### src/rtl/imem_access_arbiter.sv
// Arbitrates the single-ported instruction memory between IF-stage fetch and the boot loader.
// Boot phase gives the loader exclusive access; run phase favours fetch with a loader starvation guard.
module imem_access_arbiter #(
   parameter int ADDR_W        = 10,
   parameter int MAX_WAIT      = 4,
   parameter bit BOOT_ON_RESET = 1'b1
) (
   input  logic              clk,
   input  logic              reset,
   input  logic              fetch_req,
   input  logic [31:0]       fetch_addr,
   output logic              fetch_stall,
   output logic              fetch_valid,
   output logic [31:0]       fetch_instr,
   output logic              fetch_fault,
   input  logic              load_req,
   input  logic [31:0]       load_addr,
   input  logic [31:0]       load_data,
   output logic              load_ack,
   input  logic              load_done,
   output logic              boot_mode,
   output logic              mem_en,
   output logic              mem_we,
   output logic [ADDR_W-1:0] mem_addr,
   output logic [31:0]       mem_wdata,
   input  logic [31:0]       mem_rdata
);

   localparam int WW = $clog2(MAX_WAIT + 1);

   typedef enum logic {BOOT, RUN} state_t;
   localparam state_t RST_STATE = BOOT_ON_RESET ? BOOT : RUN;

   state_t        state;
   logic [WW-1:0] wait_cnt;
   logic          rd_pend;
   logic          fault_q;

   logic fetch_ok, load_ok, force_load;
   logic fetch_grant, load_grant;
   logic unused_load_lsbs;

   assign unused_load_lsbs = ^load_addr[1:0];

   assign fetch_ok   = (fetch_addr[1:0] == 2'b00) && (fetch_addr[31:ADDR_W+2] == '0);
   assign load_ok    = (load_addr[31:ADDR_W+2] == '0);
   assign force_load = load_req && (wait_cnt == WW'(MAX_WAIT));

   always_comb begin
      fetch_grant = 1'b0;
      load_grant  = 1'b0;
      if (!reset) begin
         if (state == BOOT) begin
            load_grant = load_req;
         end else begin
            fetch_grant = fetch_req && !force_load;
            load_grant  = load_req && (!fetch_req || force_load);
         end
      end
   end

   assign load_ack    = load_grant;
   assign fetch_stall = !reset && fetch_req && !fetch_grant;
   assign mem_we      = load_grant && load_ok;
   assign mem_en      = mem_we || (fetch_grant && fetch_ok);
   assign mem_addr    = load_grant ? load_addr[ADDR_W+1:2] : fetch_addr[ADDR_W+1:2];
   assign mem_wdata   = load_data;
   assign boot_mode   = (state == BOOT);

   // A read landing during a reset cycle is discarded so no stale instruction escapes.
   assign fetch_valid = rd_pend && !reset;
   assign fetch_instr = fetch_valid ? mem_rdata : '0;
   assign fetch_fault = fault_q;

   always_ff @(posedge clk) begin
      if (reset) begin
         state    <= RST_STATE;
         wait_cnt <= '0;
         rd_pend  <= 1'b0;
         fault_q  <= 1'b0;
      end else begin
         rd_pend <= fetch_grant && fetch_ok;
         fault_q <= fetch_grant && !fetch_ok;
         if (!load_req || load_grant)
            wait_cnt <= '0;
         else if (wait_cnt != WW'(MAX_WAIT))
            wait_cnt <= wait_cnt + 1'b1;
         if (state == BOOT && load_done)
            state <= RUN;
      end
   end

endmodule

### config.mk
export PLATFORM = asap7
export DESIGN_NAME = imem_access_arbiter
export DESIGN_NICKNAME = d
export VERILOG_FILES = /design/src/rtl/imem_access_arbiter.sv
export SDC_FILE = /design/constraint.sdc
export NUM_CORES = 1
export LEC_CHECK = 0
export ABC_CLOCK_PERIOD_IN_PS = 345
export BUFFER_PORTS_ARGS = -buffer_cell BUFx2_ASAP7_75t_R
export CORE_ASPECT_RATIO = 1.2
export CORE_MARGIN = 0.75
export CORE_UTILIZATION = 29
export CORNER = TC
export CTS_CLUSTER_DIAMETER = 40
export DETAILED_ROUTE_END_ITERATION = 12
export PLACE_DENSITY = 0.95
export SLEW_MARGIN = 10
export SYNTH_ARGS = -nofsm -noshare
export SYNTH_HDL_FRONTEND = slang
export SYNTH_SLANG_ARGS = --single-unit
export TNS_END_PERCENT = 30
### constraint.sdc
# times in ps, capacitances in fF
create_clock -name clk -period 345 [get_ports clk]
set_input_delay 34.5 -clock clk [delete_from_list [all_inputs] [get_ports clk]]
set_output_delay 34.5 -clock clk [all_outputs]
set_load 1 [all_outputs]
# Yosys cells after proc, flatten, opt, wreduce, memory -nomap -nowiden
# Cells that the tools add are included.
# op_classes
addsub,1
eq_ne,2
mux,6
bitwise_logic,1
n_reduce_logical,24
# ops
op,count
zero test 20 bit,2
two-way mux 32 bit,1
logical AND 1 bit,11
two-way mux 10 bit,1
zero test 1 bit,6
two-way mux 1 bit,4
"adder 3 x 1 -> 3 bit, second input constant",1
"equality test 3 bit, second input constant",1
logical OR 1 bit,3
"inequality test 3 bit, second input constant",1
zero test 2 bit,1
OR reduction 2 bit,1
inverter 1 bit,1
# totals
regBits,6
in_bits,133
output_inout_bits,81
word_cells,38

# Logic depth before layout (Yosys ltp)
# Gate-level depths: netlist of the first run.
# logic_depth
ltp_word,8
depth_mapped,6
mapped_depth_nobuf,5

# Least setup slack after synthesis of the first run
# OpenSTA, ideal clock, no wires.
# synth_timing
kind,reg2out
startpoint,register wait_cnt[2]
endpoint,output mem_addr[0]
arrival_time_ps,199.0
t_required_ps,310.5
setup_slack_ps,111.5
stages_incl_launch_ff,7
n_path_buf,1
cell_sequence,DFFHQNx1 -> INVx1 -> AND4x2 -> OAI21x1 -> BUFx3 -> AND2x2 -> AO21x1
# synth_between
elab_chain_len,7
# synth_rtl
element,line,source
from (decl),35,logic [WW-1:0] wait_cnt;
from (signal assigned),87,wait_cnt <= wait_cnt + 1'b1;
equality test 3 bit,47,assign force_load = load_req && (wait_cnt == WW'(MAX_WAIT));
logical AND 1 bit,47,
logical OR 1 bit,57,load_grant = load_req && (!fetch_req || force_load);
logical AND 1 bit,57,
two-way mux 1 bit,53,if (state == BOOT) begin
two-way mux 1 bit,52,if (!reset) begin
two-way mux 10 bit,66,assign mem_addr = load_grant ? load_addr[ADDR_W+1:2] : fetch_addr[ADDR_W+1:2];
to (decl),24,"output logic [ADDR_W-1:0] mem_addr,"
# No other way between the ends.

# Final worst setup path of the first run
# layout_timing
startpoint,register wait_cnt[2]
endpoint,output mem_addr[4]
# The elaborated chain is that of the path after synthesis.

==> results.json, run 1 <==
{
  "dpl.hpwl_um": 422,
  "start_util": 0.298,
  "rsz0062_at_grt": "no",
  "rows": 27,
  "cts_root_buf": "BUFx2",
  "cts_tree": "done",
  "grt_pass1_vias": 1842,
  "critPathLaunch": "wait_cnt[2]",
  "hold_viol": 0,
  "grtUsageTotal": 0.0826,
  "clk_pin_slew_ps": 13,
  "crit_family": "buffers and inverters",
  "drt_iter0_drc": 19,
  "fin_skew_ps": 1.79,
  "drtAntennaViolNets": 0,
  "overflow": 0,
  "synthCells": 139,
  "cp-start-kind": "flop",
  "hold_start": "load_done",
  "cp-end-kind": "primary output",
  "drt_pass1_iterations": 3,
  "fill_cells": 242,
  "timing.fmax_mhz": 3220,
  "avgSynthCellArea_um2": 0.0963,
  "maxCapViolCount": 0,
  "cp_num_buf_inv": 3,
  "criticalPathCategory": "flop to primary output",
  "power_mw": 0.0722,
  "clock_sinks": 6,
  "synth_seq_cells": 6,
  "crit_chain": "INVx1 > AND4x2 > OAI21x1 > INVx2 > AO21x1 > BUFx2",
  "cp_slowest_cell": "DFFHQNx1",
  "ys_warn_count": 1,
  "hp-class": "input port to flop",
  "cp.required_ps": 311,
  "via_per_inst": 5.46,
  "syn-cell-area_um2": 13.4,
  "cts_buffers": 3,
  "grt_start_max_net_pins": 34,
  "slew_headroom": 0.414,
  "tns_ps": 0,
  "die_h_um": 8.94,
  "drc": 0,
  "wl_um": 466,
  "setup_viol": 0,
  "die_x_um": 7.70,
  "cts_max_path_buffers": 2,
  "grt_pass1_wl_um": 729,
  "io_buffers": 147,
  "outcome": "complete, no violations",
  "slowest_delay_ps": 63,
  "worst_ir_drop_vdd_v": 0.000714,
  "r2r-start": "wait_cnt[2]",
  "mostFrequentLayoutCell": "BUFx2",
  "vias": 1670,
  "drive_above_1_share": 0.817,
  "timing.final.crit_share": 0.900,
  "worst_slew_pin_slew_ps": 188,
  "layout.nets": 387,
  "ys_seq_area_frac": 0.131,
  "leakage_nw": 23.5,
  "ys_async_sr_fraction": 0,
  "synth-main-ff-cell": "DFFHQNx1",
  "final_cell_mix": "BUFx2, AND2x2, AO21x1",
  "core_um2": 44.9,
  "synthToLayoutAreaGrowth_pct": 73.2,
  "arrival_ps": 276,
  "p_per_area_mw_per_mm2": 3120,
  "crit_path_max_fanout": 11,
  "synth.distinct_cells": 20,
  "synth_fp_nets": 272,
  "htree_levels": 1,
  "place.gp.congestion": 0.557,
  "io_pins": 214,
  "cts_setup_buffers": 0,
  "antenna_cells": 0,
  "dieArea_um2": 68.9,
  "period_needed_ps": 310,
  "clock_latency_ps": 36,
  "finalMaxSlewViolations": 0,
  "routedWlPerCell_um": 1.52,
  "reg2reg_slack_ps": 138
}
[report_power, final]
part / switching [mW] / internal, mW / total (mW)
Combinational: 0.0112 / 0.0233 / 0.0345
Clock: 0.00739 / 0.00882 / 0.0162
Sequential: 0.000286 / 0.0212 / 0.0215
Total: 0.0189 / 0.0533 / 0.0722
[cell type report]
cell class / instances / area [µm²] / area share
Timing Repair Buffer: 147 / 10.7 / 0.462
Multi-Input combinational cell: 89 / 8.60 / 0.371
Sequential cell: 6 / 1.75 / 0.0755
Tap cell: 54 / 1.57 / 0.0679
Inverter: 7 / 0.321 / 0.0138
Clock buffer: 3 / 0.219 / 0.00943
[sequential cells by signal, summed over array words and instances, names as in the netlist]
register and cells:
fetch_fault 1, state 1, rd_pend 1, wait_cnt 3
[worst paths after layout]
path | to | depth (start not counted)
max | mem_addr[4] | 6
min reg2reg | wait_cnt[2] | 2
min | state | 2
max reg2reg | wait_cnt[0] | 5
[kinds of logic after synthesis]
family          synth area share
simple gates               0.508
buf+inv                    0.227
compound gates             0.123
flops                      0.131
xor+xnor                  0.0120
[metal layers]
layer	vias up	share of wire	track usage	wire [µm]
M7	-	0	0	0
M6	4	0.021	0.0211	10
M5	22	0.16	0.0742	75
M4	125	0.17	0.0615	77
M3	169	0.35	0.134	163
M2	698	0.29	0.134	137
M1	652	-	-	-
[Yosys cell counts (3+ instances only)]
cell type / instances / area (µm²)
OA21x2: 3 / 0.306
OR5x1: 3 / 0.350
INVx1: 7 / 0.306
AO21x1: 10 / 0.875
DFFHQNx1: 6 / 1.75
AND3x1: 5 / 0.437
OR4x1: 7 / 0.714
AND2x2: 45 / 3.94
NOR2x1: 3 / 0.262
BUFx2: 35 / 2.55
[through the flow]
stage / utilization / worst slack [ps] / cell area, µm² / instances / hold WS (ps)
floorplan: - / 112 / 13.4 / 139 / 45.2
global placement: 0.511 / 56.7 / 22.9 / 303 / 62.1
detailed placement: 0.511 / 53.8 / 22.9 / 303 / 61.8
CTS: 0.516 / 11.8 / 23.2 / 306 / 21.5
global route: 0.517 / 19.9 / 23.2 / 306 / 21.1
finish: 0.517 / 34.5 / 23.2 / 306 / 22.2
[timing repair]
action / CTS / global route
endpoints found under the setup margin: 0 / 1
gates resized for setup: 0 / 1
hold endpoints to repair: 0 / 0
hold buffers: 0 / 0
Note: power is estimated with default switching activity, not from simulation.
==> run 2, diff against run 1 <==
--- a/config.mk
+++ b/config.mk
@@ -7,13 +7,14 @@
 export LEC_CHECK = 0
 export ABC_CLOCK_PERIOD_IN_PS = 345
 export BUFFER_PORTS_ARGS = -buffer_cell BUFx2_ASAP7_75t_R
+export CELL_PAD_IN_SITES_DETAIL_PLACEMENT = 0
+export CELL_PAD_IN_SITES_GLOBAL_PLACEMENT = 1
 export CORE_ASPECT_RATIO = 1.2
-export CORE_MARGIN = 0.75
-export CORE_UTILIZATION = 29
+export CORE_UTILIZATION = 16
 export CORNER = TC
 export CTS_CLUSTER_DIAMETER = 40
 export DETAILED_ROUTE_END_ITERATION = 12
-export PLACE_DENSITY = 0.95
+export PLACE_DENSITY = 0.94
 export SLEW_MARGIN = 10
 export SYNTH_ARGS = -nofsm -noshare
 export SYNTH_HDL_FRONTEND = slang
==> results.json, run 2 (synthesis gave the netlist of run 1 again) <==
{
  "grt_pass1_vias": 1794,
  "clk_pin_slew_ps": 14,
  "rows": 36,
  "via_per_inst": 5.17,
  "design_area_um2": 23.8,
  "core_um2": 80.8,
  "p_per_area_mw_per_mm2": 3050,
  "postCtsHoldBufs": 0,
  "leakage_nw": 23.7,
  "htree_levels": 1,
  "drt_pass1_iterations": 2,
  "drtAntennaViolNets": 0,
  "synthToLayoutAreaGrowth_pct": 77.8,
  "timing.final.crit_share": 0.909,
  "overflow": 0,
  "rsz0062_at_grt": "no",
  "top_register": "wait_cnt",
  "worst_ir_drop_vdd_v": 0.000696,
  "hp-class": "input port to flop",
  "outcome": "complete, no violations",
  "drive_above_1_share": 0.818,
  "final_core_util": 0.294,
  "mostFrequentLayoutCell": "BUFx2",
  "place.gp.congestion": 0.545,
  "cts.repair.resized": 0,
  "cts_tree": "done",
  "cts_root_buf": "BUFx2",
  "die_h_um": 12.0,
  "io_pins": 214,
  "worst_slew_pin_slew_ps": 81.7,
  "dieArea_um2": 124,
  "cp-end-kind": "primary output",
  "vias": 1681,
  "p_int_mw": 0.0533,
  "antenna_cells": 0,
  "final_cell_mix": "BUFx2, AND2x2, AO21x1",
  "hold_viol": 0,
  "finalMaxSlewViolations": 0,
  "die_x_um": 10.3,
  "crit_path_max_fanout": 11,
  "p_seq_frac": 0.296,
  "drc": 0,
  "pwr-share-clk": 0.226,
  "slew_headroom": 0.745,
  "criticalPathCategory": "flop to primary output",
  "place_area_um2": 23.6,
  "clock_sinks": 6,
  "cp.required_ps": 311,
  "io_buffers": 147,
  "p_sw_frac": 0.264,
  "largest_reg_flops": 3,
  "hold_ws_ps": 21.9,
  "final_cell_count_no_fill": 325,
  "dp_cells": 322,
  "setup_viol": 0,
  "period_needed_ps": 314,
  "fill_cells": 428,
  "routedWlPerCell_um": 1.70,
  "grt_start_max_net_pins": 34,
  "arrival_ps": 279,
  "cts_buffers": 3,
  "wl_um": 554,
  "drt_iter0_drc": 6,
  "power_frac_comb": 0.478,
  "start_util": 0.166,
  "cts_max_path_buffers": 2,
  "grtUsageTotal": 0.0524,
  "cts_setup_buffers": 0,
  "power_mw": 0.0725,
  "dp_slack_ps": 50.7,
  "tns_ps": 0,
  "maxCapViolCount": 0,
  "worst_slack_ps": 31.4,
  "fin_skew_ps": 2.13,
  "layout.nets": 388,
  "clock_latency_ps": 36,
  "power_switching_mw": 0.0192,
  "timing.fmax_mhz": 3190,
  "grt_pass1_wl_um": 844,
  "dpl.hpwl_um": 515,
  "cp-start-kind": "flop"
}
-- run 2: critical path, cell delays in order, from the launching register on --
cell and delay, ps:
DFFHQNx1 63, INVx1 15, AND4x2 44, OAI21x1 35
INVx2 37, AO21x1 27, BUFx2 19
-- run 2: area by class of cell --
type / count / area, µm² / share of cell area
timing repair buffer: 148 / 10.8 / 0.454
multi-input combinational: 89 / 8.60 / 0.362
tap: 72 / 2.10 / 0.0882
sequential: 6 / 1.75 / 0.0735
inverter: 7 / 0.321 / 0.0135
clock buffer: 3 / 0.219 / 0.00919
-- run 2: worst paths after layout --
path                            slack, ps     endpoint   startpoint  cells after the start
worst max-delay path                   31  mem_addr[8]  wait_cnt[2]                      6
worst min register to register         74  wait_cnt[2]  wait_cnt[2]                      2
worst max register to register        137  wait_cnt[0]  wait_cnt[2]                      5
worst min-delay path                   22        state    load_done                      2
-- run 2: routing by layer --
layer	vias up	global-route usage	routed length (µm)
M1	654	-	-
M2	735	0.0905	170
M3	161	0.0872	208
M4	113	0.0426	96
M5	18	0.0401	75
M6	0	0.00505	3
M7	-	0	0
-- run 2: power by group through the flow --
| stage | Combinational, mW | Sequential, mW | Clock, mW |
|---|---|---|---|
| finish | 0.0346 | 0.0215 | 0.0164 |
| global route | 0.0365 | 0.0215 | 0.0171 |
| CTS | 0.0349 | 0.0215 | 0.0164 |
| detailed placement | 0.0348 | 0.0220 | 0 |
| global placement | 0.0343 | 0.0220 | 0 |
| floorplan | 0.0179 | 0.0220 | 0 |
==> run 3, diff against run 2 <==
==> constraint.sdc (replaced) <==
# times in ps, capacitances in fF
create_clock -name clk -period 345 [get_ports clk]
set_input_delay 34.5 -clock clk [delete_from_list [all_inputs] [get_ports clk]]
set_output_delay 34.5 -clock clk [all_outputs]
set_load 0.5 [all_outputs]
==> results.json, run 3 (synthesis gave the netlist of run 1 again) <==
{
  "outcome": "complete, no violations",
  "via_per_inst": 5.13,
  "top_register": "wait_cnt",
  "die_x_um": 10.3,
  "slowest_delay_ps": 63,
  "cp.required_ps": 311,
  "wl_m3_um": 208,
  "cp-end-kind": "primary output",
  "rsz0062_at_grt": "no",
  "clock_sinks": 6,
  "setup_viol": 0,
  "cts.repair.resized": 0,
  "antenna_cells": 0,
  "fill_cells": 412,
  "hold_ws_ps": 22.0,
  "critical_path_depth": 6,
  "drtAntennaViolNets": 0,
  "holdPathStages": 2,
  "ff_latch_area_um2": 1.75,
  "grt_pass1_wl_um": 823,
  "cts_buffers": 3,
  "io_pins": 214,
  "p_per_area_mw_per_mm2": 3010,
  "drt_pass1_iterations": 2,
  "maxCapViolCount": 0,
  "cp_slowest_cell": "DFFHQNx1",
  "grtUsageTotal": 0.0509,
  "htree_levels": 1,
  "leakage_nw": 23.7,
  "timing.final.crit_share": 0.907,
  "drc": 0,
  "clock_latency_ps": 36,
  "crit_path_max_fanout": 11,
  "synthToLayoutAreaGrowth_pct": 77.8,
  "cts_max_path_buffers": 2,
  "tns_ps": 0,
  "die_h_um": 12.0,
  "slew_headroom": 0.742,
  "core_um2": 80.8,
  "overflow": 0,
  "worst_ir_drop_vdd_v": 0.000596,
  "multi_input_area_um2": 8.60,
  "place.gp.congestion": 0.544,
  "reg2reg_slack_ps": 134,
  "final_cell_mix": "BUFx2, AND2x2, AO21x1",
  "start_util": 0.166,
  "cp_num_buf_inv": 3,
  "wl_um": 546,
  "clk_pin_slew_ps": 14,
  "reg2reg_depth": 5,
  "hold_viol": 0,
  "crit_chain": "INVx1 > AND4x2 > OAI21x1 > INVx2 > AO21x1 > BUFx2",
  "drive_above_1_share": 0.818,
  "layout.nets": 388,
  "dpl.hpwl_um": 507,
  "finalMaxSlewViolations": 0,
  "cp-start-kind": "flop",
  "mostFrequentLayoutCell": "BUFx2",
  "vias": 1667,
  "hp-class": "input port to flop",
  "dieArea_um2": 124,
  "io_buffers": 147,
  "cts_setup_buffers": 0,
  "fin_skew_ps": 2.26,
  "wl_m2_um": 171,
  "grt_pass1_vias": 1754,
  "drt_iter0_drc": 19,
  "cts_root_buf": "BUFx2",
  "arrival_ps": 279,
  "grt_start_max_net_pins": 34,
  "postCtsHoldBufs": 0,
  "dr_wl_m4_um": 94,
  "cts_tree": "done",
  "criticalPathCategory": "flop to primary output",
  "routedWlPerCell_um": 1.68,
  "largest_reg_flops": 3,
  "worst_slew_pin_slew_ps": 82.4,
  "period_needed_ps": 313,
  "crit_family": "buffers and inverters",
  "timing.fmax_mhz": 3190,
  "rows": 36
}
==> run 3: cell counts in the layout (fill, tap and decap cells not counted) <==
No cell type changed its count.
==> run 3: layer usage <==
metal  up-vias  share of wire  track usage
M5          18           0.12       0.0358
M1         654              -            -
M7           -              0            0
M3         167           0.38       0.0892
M6           0         0.0055      0.00505
M4         113           0.17       0.0391
M2         715           0.31       0.0871
==> run 3: area by class of cell <==
cell class | instances | share of cell area
Clock buffer | 3 | 0.00919
Multi-Input combinational cell | 89 | 0.362
Sequential cell | 6 | 0.0735
Timing Repair Buffer | 148 | 0.454
Inverter | 7 | 0.0135
Tap cell | 72 | 0.0882
==> run 3: report_power, final <==
part	switching (mW)	internal, mW	leakage (nW)
registers	0.000280	0.0212	1.33
clock network	0.00747	0.00882	0.205
logic	0.0106	0.0233	22.1
total	0.0183	0.0533	23.7
==> run 3: worst paths after layout <==
check	from	to
max	wait_cnt[2]	mem_addr[0]
min	load_done	state
max reg2reg	wait_cnt[2]	wait_cnt[0]
min reg2reg	wait_cnt[2]	wait_cnt[2]
==> run 3: per-stage QoR <==
stage	setup slack [ps]	std cells	power [mW]	util	instance area [µm²]
6_report	31.9	325	0.0716	0.294	23.8
5_1_grt	17.3	325	0.0742	0.294	23.8
4_1_cts	9.94	325	0.0721	0.294	23.8
3_5_place_dp	51.3	322	0.0561	0.291	23.6
3_3_place_gp	57.5	322	0.0555	0.291	23.6
2_1_floorplan	114	139	0.0380	-	13.4
